## config.mk

```make
export PLATFORM = ihp-sg13g2
export DESIGN_NAME = netlist_eval_engine
export DESIGN_NICKNAME = d
export VERILOG_FILES = /design/src/rtl/netlist_eval_engine.sv
export SDC_FILE = /design/constraint.sdc
export NUM_CORES = 1
export LEC_CHECK = 0
export BUFFER_PORTS_ARGS = -buffer_cell sg13g2_buf_4
export CAP_MARGIN = 20
export CORE_MARGIN = 24
export CORE_UTILIZATION = 35
export DETAILED_ROUTE_END_ITERATION = 12
export GPL_ROUTABILITY_DRIVEN = 0
export GPL_TIMING_DRIVEN = 0
export SLEW_MARGIN = 30
export SYNTH_ARGS = -nofsm -noshare
export SYNTH_HDL_FRONTEND = slang
export SYNTH_SLANG_ARGS = --single-unit
export TNS_END_PERCENT = 1
```

## constraint.sdc

```tcl
create_clock -name clk -period 3.2 [get_ports clk]
set_clock_uncertainty 0.05 [all_clocks]
set_input_delay 0 -clock clk [delete_from_list [all_inputs] [get_ports clk]]
set_output_delay 0 -clock clk [all_outputs]
set_load 0.05 [all_outputs]
```

## src/rtl/netlist_eval_engine.sv

```systemverilog
// Sequential evaluator for 2-input-cell netlists: executes gate records in topological
// order against an internal net file and streams probed net values out.
module netlist_eval_engine #(
    parameter int NET_W = 7
) (
    input  logic             clk,
    input  logic             rst_n,
    input  logic             rec_valid,
    output logic             rec_ready,
    input  logic [3:0]       rec_op,
    input  logic [NET_W-1:0] rec_a,
    input  logic [NET_W-1:0] rec_b,
    input  logic [NET_W-1:0] rec_y,
    input  logic             rec_last,
    output logic             out_valid,
    input  logic             out_ready,
    output logic [NET_W-1:0] out_net,
    output logic             out_val,
    output logic             done,
    output logic             err
);

    localparam int NETS = 1 << NET_W;

    typedef enum logic [1:0] {
        S_IDLE = 2'd0,
        S_RUN  = 2'd1,
        S_DONE = 2'd2
    } state_t;

    state_t state_q, state_d;

    logic [NETS-1:0]  value_q, value_d;
    logic [NETS-1:0]  written_q, written_d;
    logic             wr_valid_q, wr_valid_d;
    logic [NET_W-1:0] wr_addr_q, wr_addr_d;
    logic             wr_val_q, wr_val_d;
    logic             last_pend_q, last_pend_d;
    logic             err_q, err_d;
    logic             out_valid_q, out_valid_d;
    logic [NET_W-1:0] out_net_q, out_net_d;
    logic             out_val_q, out_val_d;

    logic out_stall;
    logic accept;
    logic fwd_a, fwd_b, fwd_y;
    logic a_wr, b_wr, y_wr;
    logic a_val, b_val;
    logic is_logic, uses_b, is_setpi, is_probe, is_illegal;
    logic result;
    logic rd_err, dd_err;

    assign out_stall = out_valid_q && !out_ready;
    assign accept    = rec_valid && rec_ready;

    // The pending write register is newer than the net file, so it wins on a match.
    assign fwd_a = wr_valid_q && (wr_addr_q == rec_a);
    assign fwd_b = wr_valid_q && (wr_addr_q == rec_b);
    assign fwd_y = wr_valid_q && (wr_addr_q == rec_y);
    assign a_wr  = written_q[rec_a] || fwd_a;
    assign b_wr  = written_q[rec_b] || fwd_b;
    assign y_wr  = written_q[rec_y] || fwd_y;
    assign a_val = a_wr && (fwd_a ? wr_val_q : value_q[rec_a]);
    assign b_val = b_wr && (fwd_b ? wr_val_q : value_q[rec_b]);

    assign is_logic   = (rec_op <= 4'd7);
    assign uses_b     = (rec_op <= 4'd5);
    assign is_setpi   = (rec_op == 4'd8);
    assign is_probe   = (rec_op == 4'd9);
    assign is_illegal = (rec_op >= 4'd10);

    always_comb begin
        result = 1'b0;
        case (rec_op)
            4'd0:    result = a_val & b_val;
            4'd1:    result = ~(a_val & b_val);
            4'd2:    result = a_val | b_val;
            4'd3:    result = ~(a_val | b_val);
            4'd4:    result = a_val ^ b_val;
            4'd5:    result = ~(a_val ^ b_val);
            4'd6:    result = ~a_val;
            4'd7:    result = a_val;
            4'd8:    result = rec_a[0];
            default: result = 1'b0;
        endcase
    end

    assign rd_err = (is_logic && (!a_wr || (uses_b && !b_wr))) || (is_probe && !a_wr);
    assign dd_err = (is_logic || is_setpi) && y_wr;

    always_ff @(posedge clk or negedge rst_n) begin
        if (!rst_n) begin
            state_q <= S_IDLE;
        end else begin
            state_q <= state_d;
        end
    end

    always_comb begin
        state_d = state_q;
        case (state_q)
            S_IDLE:  if (accept) state_d = S_RUN;
            S_RUN:   if (last_pend_q && !out_stall) state_d = S_DONE;
            S_DONE:  state_d = S_IDLE;
            default: state_d = S_IDLE;
        endcase
    end

    always_comb begin
        rec_ready = (state_q != S_DONE) && !out_stall;
        done      = (state_q == S_DONE);
    end

    always_comb begin
        value_d     = value_q;
        written_d   = written_q;
        wr_valid_d  = accept && (is_logic || is_setpi);
        wr_addr_d   = rec_y;
        wr_val_d    = result;
        last_pend_d = last_pend_q;
        err_d       = err_q;
        out_valid_d = out_valid_q;
        out_net_d   = out_net_q;
        out_val_d   = out_val_q;

        if (wr_valid_q) begin
            value_d[wr_addr_q]   = wr_val_q;
            written_d[wr_addr_q] = 1'b1;
        end
        if (accept && rec_last) begin
            last_pend_d = 1'b1;
        end
        if (accept && (rd_err || dd_err || is_illegal)) begin
            err_d = 1'b1;
        end
        if (out_valid_q && out_ready) begin
            out_valid_d = 1'b0;
        end
        if (accept && is_probe) begin
            out_valid_d = 1'b1;
            out_net_d   = rec_a;
            out_val_d   = a_val;
        end
        // Frame teardown: values survive, but nothing counts as driven any more.
        if (state_q == S_DONE) begin
            written_d   = '0;
            err_d       = 1'b0;
            last_pend_d = 1'b0;
        end
    end

    always_ff @(posedge clk or negedge rst_n) begin
        if (!rst_n) begin
            value_q     <= '0;
            written_q   <= '0;
            wr_valid_q  <= 1'b0;
            wr_addr_q   <= '0;
            wr_val_q    <= 1'b0;
            last_pend_q <= 1'b0;
            err_q       <= 1'b0;
            out_valid_q <= 1'b0;
            out_net_q   <= '0;
            out_val_q   <= 1'b0;
        end else begin
            value_q     <= value_d;
            written_q   <= written_d;
            wr_valid_q  <= wr_valid_d;
            wr_addr_q   <= wr_addr_d;
            wr_val_q    <= wr_val_d;
            last_pend_q <= last_pend_d;
            err_q       <= err_d;
            out_valid_q <= out_valid_d;
            out_net_q   <= out_net_d;
            out_val_q   <= out_val_d;
        end
    end

    assign out_valid = out_valid_q;
    assign out_net   = out_net_q;
    assign out_val   = out_val_q;
    assign err       = err_q;

endmodule

```

==> results summary <==
Using the TritonRoute via totals, the vias-per-cell ratio works out to between 8 and 9. Detailed routing placed a total of roughly 6300 microns of wire on Metal4. The critical-path cell with the highest stage delay is sg13g2_buf_1. STA classifies the critical path endpoint as a flip-flop. The number of distinct standard cells referenced by the synthesized netlist is 39. Across the VDD grid, the largest voltage drop is about 0.0036 V. Along the worst path, the maximum fanout reaches 8. The total CTS buffers is 44. The number of gates given a new drive strength after cts is 0.

The number of instances in the synthesized netlist came out at 1419. The final max-slew violation count was 0. For this configuration, the core starts out at a cell density of 35.7%. The flow ran to the end, and the final reports show no timing, DRC or antenna violations.

The area of the die is roughly 120000 sq um. The path class of the tightest hold or removal check is in -> reg. For this run, the leading register cell type out of synthesis is sg13g2_dfrbpq_1. The first global-routing pass estimated 119000 microns of wire. The total Metal3 wirelength after detailed routing came out at slightly below 40000 microns. For this design the ratio of total power to cell area is 286 nW/um^2.

The number of vias after detailed routing came out at around 13000. The maximum number of pins on one net before global-route repair came out at 9. The insertion delay to the later sink of the worst-skew pair is between 0.2 and 0.3 ns. The number of nets in the synthesized netlist is 1449. In this run the deepest clock path goes through 3 buffers. For this block, wires on Metal2 add up to 39400 microns. The final net count came out at 1680. The clock-pin slew on the worst setup and hold paths is ~0.020 ns. The clock tree from TritonCTS is done.

The initial antenna violation count is 0. The root buffer cell chosen for the clock tree is sg13g2_buf_16. In the final layout, the share of cells above drive strength 1 is between 8 and 9%. The maximum frequency from static timing analysis came out at approximately 0.35 GHz.

The total length of routed wires is roughly 85000 microns. The routed wirelength normalized by instance count came out at ~51 microns. Once detail routing completed, the nets flagged for antenna violations numbered 0. The design received a total of 0 well taps at floorplan. The number of buffer cells added on primary ports is 24. The top-level port count is 42. Setup repair after global routing left no endpoint under its margin. Of the available clock period, the critical path in the final layout requires between 80% and 90%. The cell type with the highest occurrence count on the critical path is sg13g2_buf_1. The total track usage came out at 9.22%.

The sequential fraction of the synthesis area came out at about 44%. The number of register bits inferred by synthesis is 278. STA classifies the critical path startpoint as a primary input. The leakage power summed over all cells came out at roughly 3.5 uW. The sum of net half-perimeters after detailed placement came out at between 60000 and 70000 microns. The detailed router finished its first iteration with about 1200 violations.

In this design, the stage delay of the slowest critical-path cell is 0.39 ns. The number of synthesis warnings is 1. The number of buffers inserted to repair setup after CTS is 0. The CTS H-tree depth is 3.

In the final timing run, aggregate negative setup slack is 0 ns. The via count of the first global-routing pass came out at approximately 13000. The arrival time of data at the critical path endpoint came out at 2.94 ns. The worst setup path is of the in -> reg kind.

Traced cell by cell, the critical path runs through buf_8, buf_1, buf_8, buf_1, buf_4, buf_1, mux4_1, a22oi_1, and2_1, o21ai_1, nor4_2, a21oi_2, nor2_2, nand4_1, a21o_1, nand3_1. The floorplan has 77 rows. The reported max-cap violation count is 0. 0 antenna diodes ended up in the layout. The max-fanout violation count is 0. The count of endpoints failing setup in the final report is 0. The transition time at the pin with the least slew margin came out at approximately 0.65 ns. The layout-stage area growth over the synthesis result came out at 12.7%. The synthesized area is approximately 31000 sq um. The time the final worst path needs with I/O delays and setup is 2.84 ns. The data required time at the worst endpoint came out at roughly 3.3 ns. The final core area utilization came out at 40.2%. The width of the die is roughly 340 microns. Summed over all layers, the global routing overflow is 0. The average instance in the mapped netlist occupies 21.7 sq um. The number of clock sinks is 278. The placeable core area came out at between 80000 and 90000 sq um. The first-pass iteration count of the detailed router came out at 4. The worst max-slew margin expressed relative to the limit is approximately three quarters. In this run the vertical extent of the chip is approximately 340 microns. The number of design rule violations left after detail routing came out at 0. The number of endpoints with negative hold slack in the final report came out at 0.
[per-layer routing]
metal   vias to the layer above  share of wire, %  track usage, %
Metal1                     5973                 -               -
Metal2                     6558                46            21.4
Metal3                      688                46            15.1
Metal4                       33               7.4           0.888
Metal5                        -              0.50           0.107
[worst paths after layout]
check                                       start                   endpoint  slack [ns]  cells after the start
max                                      rec_b[0]         wr_val_q$_DFF_PN0_        0.36                     16
min                                     out_ready     state_q[1]$_DFFE_PN0P_        0.08                      4
max reg2reg                wr_addr_q[0]$_DFF_PN0_   value_q[122]$_DFFE_PN0P_        1.12                      8
min reg2reg                state_q[1]$_DFFE_PN0P_     state_q[0]$_DFFE_PN0P_        0.23                      1
max in group asynchronous                   rst_n     wr_addr_q[0]$_DFF_PN0_        1.87                      6
min in group asynchronous                   rst_n  written_q[46]$_DFFE_PN0P_        0.10                      2
[cell usage in the layout (no fill, tap or decap), drive strengths merged]
| master | n |
|---|---|
| mux4 | 178 |
| inv | 145 |
| a221oi | 11 |
| nand4 | 15 |
| nand2b | 15 |
| nor4 | 5 |
| nor3 | 21 |
| nor2b | 14 |
| xnor2 | 22 |
| or2 | 4 |
| buf | 356 |
| nand2 | 156 |
| and2 | 12 |
| and3 | 3 |
| o21ai | 22 |
| a21o | 2 |
| nand3b | 2 |
| dfrbpq | 278 |
| nor2 | 40 |
| and4 | 1 |
| nand3 | 10 |
| a21oi | 139 |
| or3 | 2 |
| or4 | 4 |
| a22oi | 16 |
| mux2 | 161 |
| dlygate4sd3 | 20 |
[kinds of logic after synthesis]
kind of cell | count (synthesis) | synth area share, %
simple gates | 304 | 8.17
xor+xnor | 22 | 1.04
flops | 278 | 44.2
mux | 339 | 31.5
compound gates | 190 | 5.92
buf+inv | 286 | 9.17
[worst max-delay path, delay by kind of cell]
kind	cells	cell delay (ns)
AOI/OAI and AO/OA	4	0.53
buffers and inverters	6	1.56
and+or+nand+nor	5	0.59
muxes	1	0.26
[timing repair]
item,in CTS,in global routing
setup endpoints to repair,0,0
endpoints found under the hold margin,17,0
hold buffers,20,0
[report_power, final]
group          internal, uW  switching [uW]  total, uW
Combinational           678             749       1430
Clock                  2230            1130       3360
Sequential             5020             137       5160
Total                  7930            2010       9940
[sequential cells by signal (all words and copies together) (netlist names)]
signal and cells:
out_val 1, written_q 128, err 1, state_q 2
wr_addr_q 7, wr_valid_q 1, value_q 128, out_net 7
out_valid 1, wr_val_q 1, last_pend_q 1
[cells in the mapped netlist, types with 2 or more instances]
cell type	count	area (sq um)
sg13g2_a21o_1	2	25.4
sg13g2_a21oi_1	138	1250
sg13g2_a221oi_1	11	160
sg13g2_a22oi_1	16	174
sg13g2_and2_1	12	109
sg13g2_and3_1	3	38.1
sg13g2_buf_1	84	610
sg13g2_buf_16	14	635
sg13g2_buf_2	12	109
sg13g2_buf_4	11	160
sg13g2_buf_8	21	495
sg13g2_dfrbpq_1	278	13600
sg13g2_inv_1	140	762
sg13g2_inv_2	3	21.8
sg13g2_mux2_1	160	2900
sg13g2_mux4_1	178	6780
sg13g2_nand2_1	156	1130
sg13g2_nand2b_1	15	136
sg13g2_nand3_1	10	90.7
sg13g2_nand3b_1	2	25.4
sg13g2_nand4_1	15	163
sg13g2_nor2_1	39	283
sg13g2_nor2b_1	14	127
sg13g2_nor3_1	20	181
sg13g2_nor4_1	4	43.5
sg13g2_o21ai_1	22	200
sg13g2_or2_1	3	27.2
sg13g2_or4_1	4	58.1
sg13g2_xnor2_1	22	319
[layout make-up]
cell class / count / area [sq um]
Sequential cell: 278 / 13600
Buffer: 142 / 2010
Multi-Input combinational cell: 855 / 14400
Fill cell: 5033 / 51600
Clock inverter: 1 / 7.26
Timing Repair Buffer: 185 / 1700
Inverter: 144 / 818
Clock buffer: 49 / 2220
[stage by stage]
stage                     total power [uW]  setup slack, ns  area, sq um  hold WS [ns]  cells
after detailed placement              6570           0.0907        32200        0.0476   1584
after CTS                             9910            0.404        34700        0.0358   1654
final                                 9940            0.365        34700        0.0837   1654
after floorplan                       6030             1.71        30800       -0.0178   1419
after global placement                6460             1.08        31200        0.0465   1443
after global routing                 10100            0.285        34700        0.0426   1654
Note: power is estimated with default switching activity, not from simulation.
